$ cat src/rtl/sevenseg_pkg.sv
// Shared segment patterns and nibble decode for the seven-segment scanner.
// Active-low patterns, bit order {a,b,c,d,e,f,g}.
package sevenseg_pkg;

  localparam int unsigned SEG_W = 7;

  localparam logic [SEG_W-1:0] SEG_0     = 7'b0000001;
  localparam logic [SEG_W-1:0] SEG_1     = 7'b1001111;
  localparam logic [SEG_W-1:0] SEG_2     = 7'b0010010;
  localparam logic [SEG_W-1:0] SEG_3     = 7'b0000110;
  localparam logic [SEG_W-1:0] SEG_4     = 7'b1001100;
  localparam logic [SEG_W-1:0] SEG_5     = 7'b0100100;
  localparam logic [SEG_W-1:0] SEG_6     = 7'b0100000;
  localparam logic [SEG_W-1:0] SEG_7     = 7'b0001111;
  localparam logic [SEG_W-1:0] SEG_8     = 7'b0000000;
  localparam logic [SEG_W-1:0] SEG_9     = 7'b0001100;
  localparam logic [SEG_W-1:0] SEG_A     = 7'b0001000;
  localparam logic [SEG_W-1:0] SEG_B     = 7'b1100000;
  localparam logic [SEG_W-1:0] SEG_C     = 7'b0110001;
  localparam logic [SEG_W-1:0] SEG_D     = 7'b1000010;
  localparam logic [SEG_W-1:0] SEG_E     = 7'b0110000;
  localparam logic [SEG_W-1:0] SEG_F     = 7'b0111000;
  localparam logic [SEG_W-1:0] SEG_BLANK = 7'b1111111;

  // Nibble to pattern; letters A..F only when hex_en, otherwise blank.
  function automatic logic [SEG_W-1:0] seg_decode(input logic [3:0] nib,
                                                  input logic       hex_en);
    logic [SEG_W-1:0] pat;
    pat = SEG_BLANK;
    case (nib)
      4'h0: pat = SEG_0;
      4'h1: pat = SEG_1;
      4'h2: pat = SEG_2;
      4'h3: pat = SEG_3;
      4'h4: pat = SEG_4;
      4'h5: pat = SEG_5;
      4'h6: pat = SEG_6;
      4'h7: pat = SEG_7;
      4'h8: pat = SEG_8;
      4'h9: pat = SEG_9;
      4'hA: pat = hex_en ? SEG_A : SEG_BLANK;
      4'hB: pat = hex_en ? SEG_B : SEG_BLANK;
      4'hC: pat = hex_en ? SEG_C : SEG_BLANK;
      4'hD: pat = hex_en ? SEG_D : SEG_BLANK;
      4'hE: pat = hex_en ? SEG_E : SEG_BLANK;
      4'hF: pat = hex_en ? SEG_F : SEG_BLANK;
      default: pat = SEG_BLANK;
    endcase
    return pat;
  endfunction

endpackage

$ cat src/rtl/sevenseg_scan_decode.sv
// Combinational nibble-to-segment decoder (module sevenseg_decode).
// Define SEVSEG_HEX_EN to show A..F; otherwise nibbles 10..15 are blank.
module sevenseg_decode
  import sevenseg_pkg::*;
(
  input  logic [3:0]       nibble_i,
  output logic [SEG_W-1:0] seg_o_c
);

`ifdef SEVSEG_HEX_EN
  localparam logic HEX_EN = 1'b1;
`else
  localparam logic HEX_EN = 1'b0;
`endif

  // Pure table lookup.
  always_comb begin
    seg_o_c = seg_decode(nibble_i, HEX_EN);
  end

endmodule

$ cat src/rtl/sevenseg_scan.sv
// Time-multiplexed common-anode seven-segment scanner with per-slot blank gap
// and frame-aligned value updates. Hex letters need SEVSEG_HEX_EN (in decoder).
module sevenseg_scan
  import sevenseg_pkg::*;
#(
  parameter int unsigned DIGITS   = 4,
  parameter int unsigned SCAN_DIV = 1000,
  parameter int unsigned GAP      = 16
) (
  input  logic                  clk,
  input  logic                  rst_n,
  input  logic                  en,
  input  logic                  load,
  input  logic [4*DIGITS-1:0]   value,
  input  logic [DIGITS-1:0]     dp_in,
  output logic [SEG_W-1:0]      seg,
  output logic                  dp,
  output logic [DIGITS-1:0]     an,
  output logic                  frame_start
);

  localparam int unsigned CW = (SCAN_DIV > 1) ? $clog2(SCAN_DIV) : 1;
  localparam int unsigned IW = (DIGITS > 1) ? $clog2(DIGITS) : 1;
  localparam int unsigned VW = 4 * DIGITS;
  localparam logic [CW-1:0] CNT_MAX = CW'(SCAN_DIV - 1);
  localparam logic [IW-1:0] IDX_MAX = IW'(DIGITS - 1);

  logic [CW-1:0]     cnt_q, cnt_d;
  logic [IW-1:0]     idx_q, idx_d;
  logic [VW-1:0]     pend_val_q, pend_val_d;
  logic [DIGITS-1:0] pend_dp_q, pend_dp_d;
  logic              pend_flag_q, pend_flag_d;
  logic [VW-1:0]     shd_val_q, shd_val_d;
  logic [DIGITS-1:0] shd_dp_q, shd_dp_d;
  logic [SEG_W-1:0]  seg_q, seg_d;
  logic              dp_q, dp_d;
  logic [DIGITS-1:0] an_q, an_d;
  logic              fs_q, fs_d;

  logic              boundary_c;
  logic              gap_c;
  logic [3:0]        nib_c;
  logic [SEG_W-1:0]  seg_dec_c;

  // Counters, pending capture and frame-aligned shadow update.
  always_comb begin
    cnt_d       = cnt_q;
    idx_d       = idx_q;
    pend_val_d  = pend_val_q;
    pend_dp_d   = pend_dp_q;
    pend_flag_d = pend_flag_q;
    shd_val_d   = shd_val_q;
    shd_dp_d    = shd_dp_q;
    boundary_c  = 1'b0;

    if (en) begin
      if (cnt_q == CNT_MAX) begin
        cnt_d      = '0;
        idx_d      = (idx_q == IDX_MAX) ? '0 : idx_q + IW'(1);
        boundary_c = (idx_q == IDX_MAX);
      end else begin
        cnt_d = cnt_q + CW'(1);
      end
    end

    if (load) begin
      pend_val_d  = value;
      pend_dp_d   = dp_in;
      pend_flag_d = 1'b1;
    end

    // A load landing on the boundary goes straight to the shadow copy.
    if (boundary_c) begin
      if (load) begin
        shd_val_d   = value;
        shd_dp_d    = dp_in;
        pend_flag_d = 1'b0;
      end else if (pend_flag_q) begin
        shd_val_d   = pend_val_q;
        shd_dp_d    = pend_dp_q;
        pend_flag_d = 1'b0;
      end
    end
  end

  // Gap detection on the next counter value; no gap logic when GAP is zero.
  if (GAP == 0) begin : g_nogap
    assign gap_c = 1'b0;
  end else begin : g_gap
    assign gap_c = (cnt_d < CW'(GAP));
  end

  assign nib_c = shd_val_d[4*idx_d +: 4];

  sevenseg_decode u_decode (
    .nibble_i (nib_c),
    .seg_o_c  (seg_dec_c)
  );

  // Output selection from next-state so the output flops carry no extra lag.
  always_comb begin
    seg_d = SEG_BLANK;
    dp_d  = 1'b1;
    an_d  = '1;
    fs_d  = 1'b0;
    if (en) begin
      fs_d = (cnt_d == '0) && (idx_d == '0);
      if (!gap_c) begin
        an_d  = ~(DIGITS'(1) << idx_d);
        seg_d = seg_dec_c;
        dp_d  = ~shd_dp_d[idx_d];
      end
    end
  end

  // State and output registers.
  always_ff @(posedge clk or negedge rst_n) begin
    if (!rst_n) begin
      cnt_q       <= '0;
      idx_q       <= '0;
      pend_val_q  <= '0;
      pend_dp_q   <= '0;
      pend_flag_q <= 1'b0;
      shd_val_q   <= '0;
      shd_dp_q    <= '0;
      seg_q       <= SEG_BLANK;
      dp_q        <= 1'b1;
      an_q        <= '1;
      fs_q        <= 1'b0;
    end else begin
      cnt_q       <= cnt_d;
      idx_q       <= idx_d;
      pend_val_q  <= pend_val_d;
      pend_dp_q   <= pend_dp_d;
      pend_flag_q <= pend_flag_d;
      shd_val_q   <= shd_val_d;
      shd_dp_q    <= shd_dp_d;
      seg_q       <= seg_d;
      dp_q        <= dp_d;
      an_q        <= an_d;
      fs_q        <= fs_d;
    end
  end

  assign seg         = seg_q;
  assign dp          = dp_q;
  assign an          = an_q;
  assign frame_start = fs_q;

endmodule
$ cat config.mk
export PLATFORM = asap7
export DESIGN_NAME = sevenseg_scan
export DESIGN_NICKNAME = d
export VERILOG_FILES = /design/src/rtl/sevenseg_pkg.sv /design/src/rtl/sevenseg_scan_decode.sv /design/src/rtl/sevenseg_scan.sv
export SDC_FILE = /design/constraint.sdc
export NUM_CORES = 1
export LEC_CHECK = 0
export ABC_AREA = 0
export BUFFER_PORTS_ARGS = -buffer_cell BUFx2_ASAP7_75t_R
export CAP_MARGIN = 20
export CORE_MARGIN = 1.5
export CORE_UTILIZATION = 50
export CORNER = TC
export DETAILED_ROUTE_END_ITERATION = 16
export PLACE_DENSITY = 0.7
export SLEW_MARGIN = 20
export SYNTH_ARGS = -nofsm -noshare
export SYNTH_HDL_FRONTEND = slang
export SYNTH_SLANG_ARGS = --single-unit
$ cat constraint.sdc
# times in ps, capacitances in fF
create_clock -name clk -period 1060 [get_ports clk]
set_input_delay 106 -clock clk [delete_from_list [all_inputs] [get_ports clk]]
set_output_delay 106 -clock clk [all_outputs]
set_load 2 [all_outputs]
$ cat asap7_excerpts/config.mk
# Excerpt of asap7/config.mk
# A value set with ?= is a default, which the design's own settings replace.
export DONT_USE_CELLS          = *x1p*_ASAP7* *xp*_ASAP7*
export DONT_USE_CELLS          += SDF* ICG*
export PLACE_DENSITY ?= 0.60
export MIN_ROUTING_LAYER       ?= M2
export MIN_CLK_ROUTING_LAYER   ?= M4
export MAX_ROUTING_LAYER       ?= M7
$ cat asap7_excerpts/tech.lef
# Excerpt of asap7/lef/asap7_tech_1x_201209.lef
LAYER M2
  TYPE ROUTING ;
  DIRECTION HORIZONTAL ;
  WIDTH 0.018 ;
  PITCH 0.045 0.036 ;
END M2
LAYER M3
  TYPE ROUTING ;
  DIRECTION VERTICAL ;
  PITCH 0.036 ;
  WIDTH 0.018 ;
END M3
LAYER M4
  TYPE ROUTING ;
  DIRECTION HORIZONTAL ;
  PITCH 0.048 ;
  WIDTH 0.024 ;
END M4
LAYER M5
  TYPE ROUTING ;
  DIRECTION VERTICAL ;
  PITCH 0.048 ;
  WIDTH 0.024 ;
END M5
LAYER M6
  TYPE ROUTING ;
  DIRECTION HORIZONTAL ;
  PITCH 0.064 ;
  WIDTH 0.032 ;
END M6
LAYER M7
  TYPE ROUTING ;
  DIRECTION VERTICAL ;
  PITCH 0.064 ;
  WIDTH 0.032 ;
  TYPE ROUTING ;
  DIRECTION VERTICAL ;
END M7
# Excerpt of asap7/lef/asap7sc7p5t_28_R_1x_220121a.lef
SITE asap7sc7p5t
  CLASS CORE ;
  SIZE 0.054 BY 0.270 ;
END asap7sc7p5t
$ cat asap7_excerpts/setRC.tcl
# Excerpt of asap7/setRC.tcl
# Resistance in kohm and capacitance in fF, per um of wire. Final timing uses extracted values instead.
set_layer_rc -layer M2 -resistance 4.62311E-02 -capacitance 1.84542E-01
set_layer_rc -layer M3 -resistance 3.63251E-02 -capacitance 1.53955E-01
set_layer_rc -layer M4 -resistance 2.03083E-02 -capacitance 1.89434E-01
set_layer_rc -layer M5 -resistance 1.93005E-02 -capacitance 1.71593E-01
set_layer_rc -layer M6 -resistance 1.18619E-02 -capacitance 1.76146E-01
set_layer_rc -layer M7 -resistance 1.25311E-02 -capacitance 1.47030E-01
set_wire_rc -signal -resistance 3.23151E-02 -capacitance 1.73323E-01
set_wire_rc -clock -resistance 5.13971E-02 -capacitance 1.44549E-01
$ cat asap7_excerpts/cells.lib
/* Excerpt of the cell library that the flow read, with its values unchanged. It holds, for a
   selection of cell families, the type with the most instances after synthesis of run 1. Some cells
   of the worst setup path after layout of run 1 are included. Delay tables are given for some arcs
   of that path, cut to the rows and columns near its slews and loads. Of an arc's conditions, only
   those that set its delay on the path are kept. The other tables are samples, cut to their first
   index points. Units and nominal conditions, the same in each file, are given once. Other cells,
   attributes and tables are omitted. */
/* asap7/lib/NLDM/asap7sc7p5t_AO_RVT_TT_nldm_211120.lib.gz */
library (asap7sc7p5t_AO_RVT_TT_nldm_211120) {
  delay_model : table_lookup;
  capacitive_load_unit (1,ff);
  leakage_power_unit : "1pW";
  time_unit : "1ps";
  voltage_unit : "1V";
  nom_temperature : 25;
  nom_voltage : 0.7;
  operating_conditions (PVT_0P7V_25C) {
    process : 1;
    temperature : 25;
    voltage : 0.7;
  }
  lu_table_template (delay_template_7x7_x1) {
    variable_1 : input_net_transition;
    variable_2 : total_output_net_capacitance;
  }
  cell (AO21x1_ASAP7_75t_R) {
    area : 0.08748;
    leakage_power () {
      value : 121.333;
    }
    pin (Y) {
      direction : output;
      function : "(A1 * A2) + (B)";
      max_capacitance : 46.08;
    }
    pin (A1) {
      direction : input;
      capacitance : 0.556025;
      rise_capacitance : 0.556025;
      fall_capacitance : 0.547479;
    }
    pin (A2) {
      direction : input;
      capacitance : 0.57002;
      rise_capacitance : 0.57002;
      fall_capacitance : 0.56961;
    }
    pin (B) {
      direction : input;
      capacitance : 0.570737;
      rise_capacitance : 0.56451;
      fall_capacitance : 0.570737;
    }
  }
  cell (AO22x1_ASAP7_75t_R) {
    area : 0.13122;
    pin (Y) {
      direction : output;
      function : "(A1 * A2) + (B1 * B2)";
      max_capacitance : 46.08;
      timing () {
        related_pin : "A2";
        timing_sense : positive_unate;
        timing_type : combinational;
        when : "(A1 * !B1 * B2)";
        cell_fall (delay_template_7x7_x1) {
          index_1 ("40, 80");
          index_2 ("0.72, 1.44, 2.88, 5.76");
          values ( \
            "33.1199, 36.4404, 42.009, 51.9791", \
            "40.1289, 43.6502, 49.4464, 59.5802" \
          );
        }
      }
    }
    pin (A1) {
      direction : input;
      capacitance : 0.373286;
      rise_capacitance : 0.373286;
      fall_capacitance : 0.372736;
    }
    pin (A2) {
      direction : input;
      capacitance : 0.408576;
      rise_capacitance : 0.404259;
      fall_capacitance : 0.408576;
    }
    pin (B1) {
      direction : input;
      capacitance : 0.396932;
      rise_capacitance : 0.396932;
      fall_capacitance : 0.391589;
    }
    pin (B2) {
      direction : input;
      capacitance : 0.423442;
      rise_capacitance : 0.423442;
      fall_capacitance : 0.423239;
    }
  }
  cell (AOI211x1_ASAP7_75t_R) {
    area : 0.17496;
    pin (Y) {
      direction : output;
      function : "(!A1 * !B * !C) + (!A2 * !B * !C)";
      max_capacitance : 46.08;
      timing () {
        related_pin : "B";
        timing_sense : negative_unate;
        timing_type : combinational;
        when : "(!A1 * A2 * !C)";
        cell_rise (delay_template_7x7_x1) {
          index_1 ("20, 40");
          index_2 ("2.88, 5.76");
          values ( \
            "29.4314, 46.1178", \
            "34.4912, 51.2719" \
          );
        }
      }
    }
    pin (A1) {
      direction : input;
      capacitance : 0.821352;
      rise_capacitance : 0.813361;
      fall_capacitance : 0.821352;
    }
    pin (A2) {
      direction : input;
      capacitance : 0.905058;
      rise_capacitance : 0.889274;
      fall_capacitance : 0.905058;
    }
    pin (B) {
      direction : input;
      capacitance : 0.880672;
      rise_capacitance : 0.866963;
      fall_capacitance : 0.880672;
    }
    pin (C) {
      direction : input;
      capacitance : 0.96419;
      rise_capacitance : 0.96419;
      fall_capacitance : 0.96351;
    }
  }
}
/* asap7/lib/NLDM/asap7sc7p5t_INVBUF_RVT_TT_nldm_220122.lib.gz */
library (asap7sc7p5t_INVBUF_RVT_TT_nldm_211120) {
  cell (BUFx2_ASAP7_75t_R) {
    area : 0.0729;
    leakage_power () {
      value : 136.426;
    }
    pin (Y) {
      direction : output;
      function : "A";
      max_capacitance : 92.16;
    }
    pin (A) {
      direction : input;
      capacitance : 0.534279;
      rise_capacitance : 0.534279;
      fall_capacitance : 0.53423;
    }
  }
  cell (INVx1_ASAP7_75t_R) {
    area : 0.04374;
    leakage_power () {
      value : 51.1588;
    }
    pin (Y) {
      direction : output;
      function : "!A";
      max_capacitance : 46.08;
    }
    pin (A) {
      direction : input;
      capacitance : 0.619928;
      rise_capacitance : 0.619928;
      fall_capacitance : 0.619647;
    }
  }
}
/* asap7/lib/NLDM/asap7sc7p5t_OA_RVT_TT_nldm_211120.lib.gz */
library (asap7sc7p5t_OA_RVT_TT_nldm_211120) {
  lu_table_template (delay_template_7x7_x1) {
    variable_1 : input_net_transition;
    variable_2 : total_output_net_capacitance;
  }
  cell (OAI21x1_ASAP7_75t_R) {
    area : 0.11664;
    pin (Y) {
      direction : output;
      function : "(!A1 * !A2) + (!B)";
      max_capacitance : 46.08;
      timing () {
        related_pin : "A1";
        timing_sense : negative_unate;
        timing_type : combinational;
        cell_rise (delay_template_7x7_x1) {
          index_1 ("40, 80, 160");
          index_2 ("0.72, 1.44, 2.88");
          values ( \
            "19.4931, 23.4895, 30.292", \
            "25.6414, 30.8957, 39.9554", \
            "34.0132, 41.0289, 53.0984" \
          );
        }
      }
    }
    pin (A1) {
      direction : input;
      capacitance : 1.1124;
      rise_capacitance : 1.1124;
      fall_capacitance : 1.09705;
    }
    pin (A2) {
      direction : input;
      capacitance : 0.952497;
      rise_capacitance : 0.952497;
      fall_capacitance : 0.952422;
    }
    pin (B) {
      direction : input;
      capacitance : 1.25069;
      rise_capacitance : 1.24855;
      fall_capacitance : 1.25069;
    }
  }
}
/* asap7/lib/NLDM/asap7sc7p5t_SEQ_RVT_TT_nldm_220123.lib */
library (asap7sc7p5t_SEQ_RVT_TT_nldm_220123) {
  lu_table_template (delay_template_7x7) {
    variable_1 : input_net_transition;
    variable_2 : total_output_net_capacitance;
  }
  power_lut_template (passive_power_template_7x1) {
    variable_1 : input_transition_time;
  }
  cell (DFFASRHQNx1_ASAP7_75t_R) {
    area : 0.37908;
    leakage_power () {
      value : 288.555;
    }
    pin (QN) {
      direction : output;
      function : "IQN";
      max_capacitance : 46.08;
      timing () {
        related_pin : "CLK";
        timing_sense : non_unate;
        timing_type : rising_edge;
        cell_fall (delay_template_7x7) {
          index_1 ("20, 40");
          index_2 ("5.76, 11.52");
          values ( \
            "85.7377, 107.359", \
            "91.4094, 113.046" \
          );
        }
      }
    }
    pin (CLK) {
      direction : input;
      capacitance : 0.462899;
      rise_capacitance : 0.462899;
      fall_capacitance : 0.461096;
      internal_power () {
        when : "(!D * !RESETN * !SETN * !QN)";
        rise_power (passive_power_template_7x1) {
          index_1 ("5, 10");
          values ( \
            "0.267014, 0.264108" \
          );
        }
      }
    }
    pin (D) {
      direction : input;
      capacitance : 0.561679;
      rise_capacitance : 0.561679;
      fall_capacitance : 0.558755;
    }
    pin (RESETN) {
      direction : input;
      capacitance : 0.73979;
      rise_capacitance : 0.73979;
      fall_capacitance : 0.737324;
    }
    pin (SETN) {
      direction : input;
      capacitance : 1.07945;
      rise_capacitance : 1.07724;
      fall_capacitance : 1.07945;
    }
    ff (IQN,IQNN) {
      clear : "!SETN";
      clocked_on : "CLK";
      next_state : "!D";
      preset : "!RESETN";
    }
  }
}
/* asap7/lib/NLDM/asap7sc7p5t_SIMPLE_RVT_TT_nldm_211120.lib.gz */
library (asap7sc7p5t_SIMPLE_RVT_TT_nldm_211120) {
  lu_table_template (delay_template_7x7_x1) {
    variable_1 : input_net_transition;
    variable_2 : total_output_net_capacitance;
  }
  power_lut_template (power_template_7x7_x1) {
    variable_1 : input_transition_time;
    variable_2 : total_output_net_capacitance;
  }
  cell (NAND2x1_ASAP7_75t_R) {
    area : 0.08748;
    leakage_power () {
      value : 91.2355;
    }
    pin (Y) {
      direction : output;
      function : "(!A) + (!B)";
      max_capacitance : 46.08;
      internal_power () {
        related_pin : "B";
        rise_power (power_template_7x7_x1) {
          index_1 ("5, 10");
          index_2 ("0.72, 1.44, 2.88");
          values ( \
            "0.193895, 0.201608, 0.207855", \
            "0.186267, 0.19231, 0.1993" \
          );
        }
      }
    }
    pin (A) {
      direction : input;
      capacitance : 0.990183;
      rise_capacitance : 0.990183;
      fall_capacitance : 0.953971;
    }
    pin (B) {
      direction : input;
      capacitance : 0.990331;
      rise_capacitance : 0.988843;
      fall_capacitance : 0.990331;
    }
  }
  cell (NOR3x1_ASAP7_75t_R) {
    area : 0.16038;
    pin (Y) {
      direction : output;
      function : "(!A * !B * !C)";
      max_capacitance : 46.08;
      timing () {
        related_pin : "A";
        timing_sense : negative_unate;
        timing_type : combinational;
        cell_fall (delay_template_7x7_x1) {
          index_1 ("20, 40, 80");
          index_2 ("1.44, 2.88, 5.76");
          values ( \
            "16.1143, 21.1043, 30.5789", \
            "21.0426, 27.5127, 37.5618", \
            "27.9896, 36.6271, 50.0996" \
          );
        }
      }
    }
    pin (A) {
      direction : input;
      capacitance : 1.31584;
      rise_capacitance : 1.31584;
      fall_capacitance : 1.31276;
    }
    pin (B) {
      direction : input;
      capacitance : 1.27821;
      rise_capacitance : 1.22697;
      fall_capacitance : 1.27821;
    }
    pin (C) {
      direction : input;
      capacitance : 1.2352;
      rise_capacitance : 1.17855;
      fall_capacitance : 1.2352;
    }
  }
  cell (OR3x1_ASAP7_75t_R) {
    area : 0.08748;
    pin (Y) {
      direction : output;
      function : "(A) + (B) + (C)";
      max_capacitance : 46.08;
      timing () {
        related_pin : "A";
        timing_sense : positive_unate;
        timing_type : combinational;
        cell_fall (delay_template_7x7_x1) {
          index_1 ("20, 40, 80");
          index_2 ("0.72, 1.44");
          values ( \
            "29.6559, 33.2429", \
            "35.1281, 38.7962", \
            "43.2963, 47.0516" \
          );
        }
      }
      timing () {
        related_pin : "B";
        timing_sense : positive_unate;
        timing_type : combinational;
        cell_fall (delay_template_7x7_x1) {
          index_1 ("40, 80, 160, 320");
          index_2 ("5.76, 11.52, 23.04");
          values ( \
            "55.3883, 74.5117, 111.955", \
            "62.8343, 82.1971, 119.682", \
            "73.5906, 93.0974, 131.046", \
            "90.3937, 110.074, 147.822" \
          );
        }
      }
    }
    pin (A) {
      direction : input;
      capacitance : 0.591509;
      rise_capacitance : 0.591509;
      fall_capacitance : 0.589412;
    }
    pin (B) {
      direction : input;
      capacitance : 0.553062;
      rise_capacitance : 0.541743;
      fall_capacitance : 0.553062;
    }
    pin (C) {
      direction : input;
      capacitance : 0.553348;
      rise_capacitance : 0.540973;
      fall_capacitance : 0.553348;
    }
  }
}
Use of the excerpt's cells after synthesis of run 1
{"cell_type": "DFFASRHQNx1", "n": 66, "total_area_um2": 25.019}
{"cell_type": "NAND2x1", "n": 45, "total_area_um2": 3.937}
{"cell_type": "INVx1", "n": 35, "total_area_um2": 1.531}
{"cell_type": "BUFx2", "n": 23, "total_area_um2": 1.677}
{"cell_type": "AO21x1", "n": 20, "total_area_um2": 1.750}
{"cell_type": "OAI21x1", "n": 19, "total_area_um2": 2.216}
{"cell_type": "OR3x1", "n": 16, "total_area_um2": 1.400}
{"cell_type": "AO22x1", "n": 8, "total_area_um2": 1.050}
{"cell_type": "NOR3x1", "n": 3, "total_area_um2": 0.481}
{"cell_type": "AOI211x1", "n": 1, "total_area_um2": 0.175}
{"cell_type": "types not in the excerpt (29)", "n": 141, "total_area_um2": 17.029}
{"cell_type": "total", "n": 377, "total_area_um2": 56.264}

Slew, load and delay along the final worst setup path of run 1
With extracted wires. A load is pins plus wire; the timer also models wire resistance, so a delay can differ from the table's value at that load.
{"block": "layout_launch", "path_kind": "register to register", "launch_clk_at_ps": 63.0}
{"cell_type": "DFFASRHQNx1", "arc": "CLK to QN", "edges": "rise to fall", "wire_delay_in_ps": 0.0, "in_slew_ps": 31.5, "fanout": 8, "output_load_fF": 7.30, "arc_delay_ps": 94.5, "t_out_ps": 157.5}
{"cell_type": "OR3x1", "arc": "A to Y", "edges": "fall to fall", "wire_delay_in_ps": 0.2, "in_slew_ps": 68.5, "fanout": 2, "output_load_fF": 1.24, "arc_delay_ps": 43.6, "t_out_ps": 201.3}
{"cell_type": "OR5x1", "arc": "E to Y", "edges": "fall to fall", "wire_delay_in_ps": 0.1, "in_slew_ps": 16.8, "fanout": 18, "output_load_fF": 13.52, "arc_delay_ps": 95.7, "t_out_ps": 297.1}
{"cell_type": "OR3x1", "arc": "B to Y", "edges": "fall to fall", "wire_delay_in_ps": 5.3, "in_slew_ps": 110.4, "fanout": 10, "output_load_fF": 9.02, "arc_delay_ps": 77.3, "t_out_ps": 379.7}
{"cell_type": "AO22x1", "arc": "A2 to Y", "edges": "fall to fall", "wire_delay_in_ps": 0.8, "in_slew_ps": 72.2, "fanout": 2, "output_load_fF": 2.15, "arc_delay_ps": 44.9, "t_out_ps": 425.4}
{"cell_type": "AOI211x1", "arc": "B to Y", "edges": "fall to rise", "wire_delay_in_ps": 0.2, "in_slew_ps": 22.2, "fanout": 5, "output_load_fF": 4.75, "arc_delay_ps": 40.2, "t_out_ps": 465.9}
{"cell_type": "NOR3x1", "arc": "A to Y", "edges": "rise to fall", "wire_delay_in_ps": 1.3, "in_slew_ps": 72.0, "fanout": 4, "output_load_fF": 3.64, "arc_delay_ps": 38.0, "t_out_ps": 505.2}
{"cell_type": "OAI21x1", "arc": "A1 to Y", "edges": "fall to rise", "wire_delay_in_ps": 0.3, "in_slew_ps": 42.5, "fanout": 4, "output_load_fF": 2.28, "arc_delay_ps": 27.9, "t_out_ps": 533.5}
{"cell_type": "AO221x2", "arc": "C to Y", "edges": "rise to rise", "wire_delay_in_ps": 0.1, "in_slew_ps": 33.7, "fanout": 1, "output_load_fF": 0.63, "arc_delay_ps": 28.3, "t_out_ps": 561.9}
{"block": "layout_path_end", "t_arrival_ps": 561.9, "required_ps": 1104.9, "setup_slack_ps": 542.9}

==> out/summary.txt, run 1 <==
run status: completed
filler instances: 600
port bufs: 36
Max Cap Violations: 0
drt pass-1 iters: 3
clock root buffer: BUFx2
htree depth: 3
# DRC: 0
Crit Path Max Fanout: 18
setup violators final: 0
Core Region: 109 µm²
Routed Wire Length: 1.01 mm
Via density: 6.94
Die Footprint: 185 µm²
Seq cells post-synth: 66
Synth Instances: 377
Setup crit end kind: flop
fin nets: 485
M2 Resource Use GR: 0.161
max-slew headroom at the worst pin: 0.289
final setup TNS: 0 ps
vias: 3746
synthesized area per cell: 0.149 µm²
GRT Util Overall: 0.0693
GRT Max-Usage Layer: M2
RD Place Congestion: 0.548
WP data required: 1105 ps
unique cell type count in the Yosys netlist: 39
peak supply drop: 0.993 mV
GR Util M3: 0.134
reg2reg start: cnt_q[7]$_DFF_PN0_
Die H: 13.6 µm
M4 usage: 0.0172
die width: 13.6 µm
share of layout cells above drive strength 1: 0.250
Ports: 37
area of the mapped netlist: 56.3 µm²
critical path class: reg2reg
clock buffer depth: 2
Pwr Density: 2720 nW/µm²
clock sink total: 66
Clock Latency Late Sink: 63 ps
Synth top area share: 0.445
most frequent cells in the layout: DFFASRHQNx1 (66), TIEHIx1 (66), NAND2x1 (45), BUFx2 (45), INVx1 (35)
hpwl dp: 743 µm
fin crit period: 517 ps
first-pass GRT wire length: 1.63 mm
CP Data Arrival Time: 562 ps
Initial Util: 0.518
post-synthesis sequential area ratio: 0.445
clk_skew: 5.85 ps
Area contributors post-synth: DFFASRHQNx1 (44%), NAND2x1 (7.0%), OAI21x1 (3.9%)
Pleak: 41.6 nW
TritonCTS Buffers: 9
Min Hold Slack: 53.3 ps
Worst Setup SP: cnt_q[7]$_DFF_PN0_
post-CTS setup buffers: 0
wire per inst: 1.87 µm
GR Overflow Total: 0
Clock transition at path regs: 32 ps
antenna-violating nets left: 0
hold buffers post-CTS: 0
post-synth top area cell: DFFASRHQNx1
Iteration-0 DRC Markers: 100
hold wc startpoint: shd_val_q[7]$_DFF_PN0_
largest net degree at the start of global routing: 67
Worst-Margin Slew: 228 ps
Yosys Warn Count: 1
post_cts resized: 0
vias in the first global route: 3451
endpoints failing hold: 0
Hold Path Class: reg2reg
ANT cells: 0
period utilization: 0.488
CTS tree: done
Startpoint Class: flop
final-report max-slew violation count: 0
max frequency: 1930 MHz
Area growth syn-to-layout: 12.2%
RSZ-0062 raised after global routing: false
row count: 38
power after layout: 0.000172 W
stage by stage:
step	area, µm²	setup WS (ps)	util	cells
after floorplan	59.1	609	-	442
after global placement	61.7	494	0.568	526
after detailed placement	61.7	488	0.568	526
after CTS	63.1	549	0.581	540
after global routing	63.1	530	0.581	540
final	63.1	543	0.581	540
final timing paths:
kind | to | slack (ps) | depth (start not counted)
worst max register to register | seg[0]$_DFF_PN1_ | 543 | 8
worst min-delay path | shd_val_q[7]$_DFF_PN0_ | 53 | 1
worst min register to register | shd_val_q[7]$_DFF_PN0_ | 53 | 1
min in group asynchronous | frame_start$_DFF_PN0_ | 84 | 2
max in group asynchronous | an[2]$_DFF_PN1_ | 879 | 2
worst max-delay path | seg[0]$_DFF_PN1_ | 543 | 8
kinds of logic after synthesis:
kind of cell,after synthesis,synth area share
AOI/OAI and AO/OA,105,0.238
xor gates and xnor gates,6,0.0171
buffers and inverters,65,0.0710
DFF,66,0.445
other,1,0.000777
and+or+nand+nor,134,0.228
area by class of cell:
type | instances | area (µm²) | area share
timing repair buffer | 38 | 2.80 | 0.0443
clock inverter | 1 | 0.0729 | 0.00115
tap | 76 | 2.22 | 0.0351
clock buffer | 13 | 1.41 | 0.0224
multi-input combinational | 245 | 27.2 | 0.431
inverter | 35 | 1.53 | 0.0242
sequential | 66 | 25.0 | 0.396
tie | 66 | 2.89 | 0.0457
power breakdown:
| part | internal, W | total, W | switching (W) |
|---|---|---|---|
| logic | 0.0000181 | 0.0000420 | 0.0000238 |
| registers | 0.0000716 | 0.0000821 | 0.0000105 |
| clock network | 0.0000230 | 0.0000479 | 0.0000249 |
| total | 0.000113 | 0.000172 | 0.0000592 |
routing by layer:
metal  wire, µm  vias to the layer above
M1            -                     1427
M2          387                     2075
M3          495                      208
M4           86                       36
M5           39                        0
M6            0                        0
M7            0                        -
worst max-delay path, stage by stage (launching register included):
cell         delay [ps]
DFFASRHQNx1          95
OR3x1                44
OR5x1                96
OR3x1                77
AO22x1               45
AOI211x1             40
NOR3x1               38
OAI21x1              28
AO221x2              28
flip-flops by register name, indices dropped and copies added, names as in the netlist:
name,flops
shd_dp_q,4
idx_q,2
seg,7
dp,1
pend_val_q,16
an,4
cnt_q,10
pend_flag_q,1
shd_val_q,16
frame_start,1
pend_dp_q,4
cells in the mapped netlist:
master / count
OA31x2: 1
OA21x2: 19
OR2x4: 1
AO221x2: 6
BUFx2: 23
OR4x2: 5
XNOR2x2: 5
INVx1: 35
AO31x2: 8
AOI21x1: 7
TIEHIx1: 1
AND5x1: 3
AOI22x1: 4
AOI211x1: 1
AND3x1: 8
OAI22x1: 4
AO21x1: 20
AND2x2: 4
AO22x1: 8
OR4x1: 12
BUFx6f: 3
BUFx3: 4
OR2x2: 11
XOR2x2: 1
NAND2x2: 1
NOR2x1: 12
AND3x2: 1
AND4x1: 4
NAND3x1: 2
DFFASRHQNx1: 66
AO221x1: 1
OR5x1: 6
NOR3x1: 3
NAND2x1: 45
AOI221x1: 3
OAI21x1: 19
OR3x1: 16
AO32x1: 3
AO33x2: 1
Note: power is estimated with default switching activity, not from simulation.
==> run 2: changes to the inputs <==
--- a/config.mk
+++ b/config.mk
@@ -12,7 +12,7 @@
 export CORE_UTILIZATION = 50
 export CORNER = TC
 export DETAILED_ROUTE_END_ITERATION = 16
-export PLACE_DENSITY = 0.7
+export PLACE_DENSITY = 0.73
 export SLEW_MARGIN = 20
 export SYNTH_ARGS = -nofsm -noshare
 export SYNTH_HDL_FRONTEND = slang
==> constraint.sdc (replaced) <==
# times in ps, capacitances in fF
create_clock -name clk -period 430 [get_ports clk]
set_input_delay 43 -clock clk [delete_from_list [all_inputs] [get_ports clk]]
set_output_delay 43 -clock clk [all_outputs]
set_load 2 [all_outputs]
==> out/summary.txt, run 2 (synthesized netlist as in run 1, its figures left out) <==
clock buffer depth: 2 (unchanged)
Max Cap Violations: 0 (unchanged)
peak supply drop: 2.62 mV (was 0.993 mV)
Setup crit end: seg[0]$_DFF_PN1_ (unchanged)
slowest stage delay, CP: 66 ps (was 96 ps)
Worst-Margin Slew: 90.4 ps (was 228 ps)
max-slew headroom at the worst pin: 0.718 (was 0.289)
hpwl dp: 810 µm (was 743 µm)
Setup crit end kind: flop (unchanged)
worst path bufs/invs: 1 (was 0)
first-pass GRT wire length: 1.69 mm (was 1.63 mm)
run status: completed (unchanged)
vias: 3976 (was 3746)
Iteration-0 DRC Markers: 90 (was 100)
share of layout cells above drive strength 1: 0.324 (was 0.250)
Critical Path Stages: 9 (was 8)
Clock Latency Late Sink: 65 ps (was 63 ps)
clock sink total: 66 (unchanged)
most used cell, CP: OR3x1 (unchanged)
Pwr Density: 6580 nW/µm² (was 2720 nW/µm²)
Crit Path Max Fanout: 11 (was 18)
post-CTS setup buffers: 0 (unchanged)
biggest regs: pend_val_q x16, shd_val_q x16, cnt_q x10 (unchanged)
Crit path max-delay family: simple AND/OR/NAND/NOR gates (unchanged)
clk_skew: 7.04 ps (was 5.85 ps)
ANT cells: 0 (unchanged)
die width: 13.6 µm (unchanged)
Reg2Reg Depth: 9 (was 8)
drt pass-1 iters: 3 (unchanged)
Reg2Reg Capture Point: seg[0]$_DFF_PN1_ (unchanged)
clock root buffer: BUFx2 (unchanged)
max frequency: 2390 MHz (was 1930 MHz)
reg-to-reg slack, setup: 12 ps (was 543 ps)
commonest non-fill, non-tap cell in the layout: BUFx2
power after layout: 0.000443 W (was 0.000172 W)
Routed Wire Length: 1.06 mm (was 1.01 mm)
Ports: 37 (unchanged)
critical path class: reg2reg (unchanged)
most frequent cells in the layout: BUFx2 (68), DFFASRHQNx1 (66), TIEHIx1 (66) (was DFFASRHQNx1 (66), TIEHIx1 (66), NAND2x1 (45), BUFx2 (45), INVx1 (35))
# DRC: 0 (unchanged)
period utilization: 0.972 (was 0.488)
final-report max-slew violation count: 0 (unchanged)
largest net degree at the start of global routing: 50 (was 67)
GRT Util Overall: 0.0710 (was 0.0693)
Startpoint Class: flop (unchanged)
GR Overflow Total: 0 (unchanged)
endpoints failing hold: 0 (unchanged)
Pleak: 47.5 nW (was 41.6 nW)
Initial Util: 0.518 (unchanged)
TritonCTS Buffers: 9 (unchanged)
WP data required: 475 ps (was 1105 ps)
wire per inst: 1.80 µm (was 1.87 µm)
RD Place Congestion: 0.591 (was 0.548)
setup violators final: 0 (unchanged)
Worst Setup SP: cnt_q[5]$_DFF_PN0_ (was cnt_q[7]$_DFF_PN0_)
RSZ-0062 raised after global routing: false (unchanged)
Critical Path, Cell by Cell: OR3x1, OR5x1, BUFx3, OR3x1, NAND2x1, AO22x1, NOR3x1, OAI21x1, AO221x2 (was OR3x1, OR5x1, OR3x1, AO22x1, AOI211x1, NOR3x1, OAI21x1, AO221x2)
reg2reg start: cnt_q[5]$_DFF_PN0_ (was cnt_q[7]$_DFF_PN0_)
Clock transition at path regs: 32 ps (about the same)
CP max-delay cell: DFFASRHQNx1 (was OR5x1)
Core Region: 109 µm² (unchanged)
Die H: 13.6 µm (unchanged)
htree depth: 3 (unchanged)
CTS tree: done (unchanged)
CP Data Arrival Time: 464 ps (was 562 ps)
Die Footprint: 185 µm² (unchanged)
Area growth syn-to-layout: 19.9% (was 12.2%)
fin nets: 532 (was 485)
Hold Path Class: in2async (was reg2reg)
Via density: 6.75 (was 6.94)
fin crit period: 418 ps (was 517 ps)
port bufs: 36 (unchanged)
vias in the first global route: 3535 (was 3451)
final setup TNS: 0 ps (unchanged)
Util after Layout: 0.621 (was 0.581)
antenna-violating nets left: 0 (unchanged)
filler instances: 565 (was 600)
row count: 38 (unchanged)
-- run 2: changes by cell type in the layout (fill, tap and decap cells not counted), sizes merged --
cell,delta
INV,+2
BUF,+47
-- run 2: layout make-up --
cell class	instances	area, µm²	share of cell area
clock buffer	13	1.28	0.0190
clock inverter	3	0.248	0.00368
inverter	35	1.53	0.0227
multi-input combinational	245	27.2	0.404
sequential	66	25.0	0.371
tap	76	2.22	0.0329
tie	66	2.89	0.0428
timing repair buffer	85	7.03	0.104
-- run 2: how the worst min path moves through the flow --
stage,cells after the start,slack [ps],endpoint,from
3_5_place_dp,1,56,shd_val_q[7]$_DFF_PN0_,shd_val_q[7]$_DFF_PN0_
2_1_floorplan,0,16,an[0]$_DFF_PN1_,rst_n
5_1_grt,3,1,seg[4]$_DFF_PN1_,rst_n
6_report,3,5,seg[4]$_DFF_PN1_,rst_n
3_3_place_gp,1,56,shd_val_q[7]$_DFF_PN0_,shd_val_q[7]$_DFF_PN0_
4_1_cts,3,8,pend_val_q[11]$_DFFE_PN0P_,value[11]
-- run 2: through the flow --
step / setup slack [ps] / hold WS (ps) / cells / instance area [µm²]
floorplan: 14.8 / 16.3 / 442 / 59.1
global placement: 22.5 / 55.7 / 549 / 63.7
detailed placement: 17.7 / 55.9 / 549 / 63.7
CTS: 12.6 / 7.95 / 584 / 66.6
global route: 1.28 / 1.19 / 589 / 67.4
finish: 11.9 / 5.26 / 589 / 67.4
-- run 2: tightest hold or removal path, stage by stage --
cell and delay, ps:
BUFx2 13, BUFx2 16, BUFx2 27
-- run 2: what timing repair did --
action	CTS	global route
hold buffers	19	3
gates resized for setup	0	1
setup endpoints to repair	0	2
hold endpoints to repair	19	10
-- run 2: power breakdown --
group          switching [W]  internal [W]
Clock              0.0000650     0.0000514
Combinational      0.0000767     0.0000611
Sequential         0.0000130      0.000176
-- run 2: layer usage --
layer / part of all wire / up-vias / track usage / wire [µm]
M6: 0 / 0 / 0 / 0
M4: 0.090 / 24 / 0.0163 / 95
M3: 0.48 / 251 / 0.136 / 506
M1: - / 1523 / - / -
M2: 0.40 / 2178 / 0.172 / 424
M5: 0.029 / 0 / 0.0237 / 31
M7: 0 / - / 0 / 0
==> run 3: changes to the inputs <==
--- a/config.mk
+++ b/config.mk
@@ -12,6 +12,7 @@
 export CORE_UTILIZATION = 50
 export CORNER = TC
 export DETAILED_ROUTE_END_ITERATION = 16
+export MAX_ROUTING_LAYER = M5
 export PLACE_DENSITY = 0.73
 export SLEW_MARGIN = 20
 export SYNTH_ARGS = -nofsm -noshare
==> out/summary.txt, run 3 (synthesized netlist as in run 1, its figures left out) <==
CP Data Arrival Time: 463 ps (was 464 ps)
P_sw: 0.000155 W (about the same)
hpwl dp: 809 µm (was 810 µm)
Reg2Reg Depth: 9 (unchanged)
Routed Wire Length: 1.06 mm (about the same)
largest net degree at the start of global routing: 50 (unchanged)
Logic pwr share: 0.308 (was 0.311)
Ports: 37 (unchanged)
clock buffer depth: 2 (unchanged)
endpoints failing hold: 0 (unchanged)
Setup crit end kind: flop (unchanged)
max frequency: 2400 MHz (was 2390 MHz)
Util after Layout: 0.621 (about the same)
fin crit period: 417 ps (was 418 ps)
Die Footprint: 185 µm² (unchanged)
Internal: 0.000292 W (was 0.000289 W)
Hold Path Stages: 3
M3 routed WL: 512 µm (was 506 µm)
Area growth syn-to-layout: 19.8% (was 19.9%)
slowest stage delay, CP: 66 ps (about the same)
Seq pwr share: 0.423 (was 0.427)
Clock Latency Late Sink: 65 ps (about the same)
Top Layer Used: M5 (unchanged)
clk_skew: 7.32 ps (was 7.04 ps)
Initial Util: 0.518 (unchanged)
peak supply drop: 2.68 mV (was 2.62 mV)
Clock power frac: 0.269 (was 0.263)
vias: 3968 (was 3976)
M4 routed WL: 95 µm (unchanged)
worst path bufs/invs: 1 (unchanged)
WL M2: 420 µm (was 424 µm)
biggest regs: pend_val_q x16, shd_val_q x16, cnt_q x10 (unchanged)
share of layout cells above drive strength 1: 0.324 (unchanged)
drt pass-1 iters: 4 (was 3)
GRT Util Overall: 0.0932 (was 0.0710)
CTS tree: done (unchanged)
Startpoint Class: flop (unchanged)
wire per inst: 1.79 µm (was 1.80 µm)
Iteration-0 DRC Markers: 79 (was 90)
max-slew headroom at the worst pin: 0.719 (was 0.718)
Die H: 13.6 µm (unchanged)
port bufs: 36 (unchanged)
final instance area: 67.4 µm² (about the same)
post-CTS setup buffers: 0 (unchanged)
# DRC: 0 (unchanged)
Critical Path Stages: 9 (unchanged)
run status: completed (unchanged)
Max Cap Violations: 0 (unchanged)
Clock transition at path regs: 37 ps (was 32 ps)
most used cell, CP: OR3x1 (unchanged)
final setup TNS: 0 ps (unchanged)
placed standard-cell area: 63.7 µm² (unchanged)
GR Overflow Total: 0 (unchanged)
Core Region: 109 µm² (unchanged)
final-report max-slew violation count: 0 (unchanged)
period utilization: 0.971 (was 0.972)
TritonCTS Buffers: 9 (unchanged)
ANT cells: 0 (unchanged)
Pleak: 47.4 nW (was 47.5 nW)
most frequent cells in the layout: BUFx2 (67), DFFASRHQNx1 (66), TIEHIx1 (66) (was BUFx2 (68), DFFASRHQNx1 (66), TIEHIx1 (66))
fin nets: 532 (unchanged)
die width: 13.6 µm (unchanged)
setup violators final: 0 (unchanged)
first-pass GRT wire length: 1.70 mm (was 1.69 mm)
clock root buffer: BUFx2 (unchanged)
row count: 38 (unchanged)
vias in the first global route: 3553 (was 3535)
antenna-violating nets left: 0 (unchanged)
Hold Path Class: in2reg (was in2async)
RSZ-0062 raised after global routing: false (unchanged)
Crit path max-delay family: simple AND/OR/NAND/NOR gates (unchanged)
RD Place Congestion: 0.650 (was 0.591)
Pwr Density: 6630 nW/µm² (was 6580 nW/µm²)
CP max-delay cell: DFFASRHQNx1 (unchanged)
WP data required: 476 ps (was 475 ps)
sw frac: 0.347 (was 0.349)
htree depth: 3 (unchanged)
Crit Path Max Fanout: 11 (unchanged)
Via density: 6.74 (was 6.75)
commonest non-fill, non-tap cell in the layout: BUFx2 (unchanged)
Critical Path, Cell by Cell: OR3x1, OR5x1, BUFx3, OR3x1, NAND2x1, AO22x1, NOR3x1, OAI21x1, AO221x2 (unchanged)
clock sink total: 66 (unchanged)
critical path class: reg2reg (unchanged)
Worst-Margin Slew: 90.0 ps (was 90.4 ps)
[run 3: cell count changes in the layout (fill, tap and decap cells not counted)]
cell / before / now
BUFx6f: 1 / 2
BUFx10: 1 / 0
BUFx2: 68 / 67
BUFx12: 1 / 0
BUFx8: 2 / 4
[run 3: timing repair]
item	in CTS	in global routing
hold buffers	19	3
resized for setup	0	1
setup endpoints to repair	0	4
endpoints found under the hold margin	19	13
[run 3: power by group through the flow]
stage	combinational, W	clock [W]	sequential, W
2_1_floorplan	0.000102	0	0.000196
3_3_place_gp	0.000130	0	0.000194
3_5_place_dp	0.000132	0	0.000194
4_1_cts	0.000135	0.000121	0.000189
5_1_grt	0.000144	0.000128	0.000190
6_report	0.000138	0.000120	0.000189
[run 3: per-layer routing]
| metal | vias to the layer above | track usage |
|---|---|---|
| M2 | 2183 | 0.171 |
| M4 | 21 | 0.0157 |
| M5 | 0 | 0.0235 |
| M7 | - | - |
| M1 | 1523 | - |
| M6 | 0 | - |
| M3 | 241 | 0.140 |
[run 3: through the flow]
| stage | power (W) | instances | hold slack (ps) | worst slack [ps] |
|---|---|---|---|---|
| after floorplan | 0.000299 | 442 | 16.3 | 14.8 |
| after CTS | 0.000445 | 584 | 8.22 | 10.6 |
| final | 0.000447 | 589 | 10.2 | 12.7 |
| after global routing | 0.000462 | 589 | 4.61 | 0.561 |
| after detailed placement | 0.000326 | 549 | 56.1 | 16.6 |
| after global placement | 0.000324 | 549 | 55.8 | 22.5 |
[run 3: worst reg2reg max path, stage delays in order, from the launching register on]
cell	delay [ps]
DFFASRHQNx1	66
OR3x1	35
OR5x1	62
BUFx3	36
OR3x1	42
NAND2x1	26
AO22x1	44
NOR3x1	32
OAI21x1	29
AO221x2	29
[run 3: worst paths after layout]
path	endpoint	slack (ps)	from
min	pend_val_q[10]$_DFFE_PN0P_	10	value[10]
max reg2reg	seg[0]$_DFF_PN1_	13	cnt_q[6]$_DFF_PN0_
max	seg[0]$_DFF_PN1_	13	cnt_q[6]$_DFF_PN0_
min reg2reg	pend_val_q[0]$_DFFE_PN0P_	54	pend_val_q[0]$_DFFE_PN0P_
min in group asynchronous	seg[1]$_DFF_PN1_	11	rst_n
max in group asynchronous	shd_dp_q[3]$_DFF_PN0_	327	rst_n
[run 3: layout make-up]
cell class              count  area (µm²)
clock buffers              13        1.36
clock inverters             3       0.248
fillers                   572        41.2
inverters                  35        1.53
multi-input cells         245        27.2
flip-flops and latches     66        25.0
well taps                  76        2.22
tie cells                  66        2.89
repair buffers             85        6.94
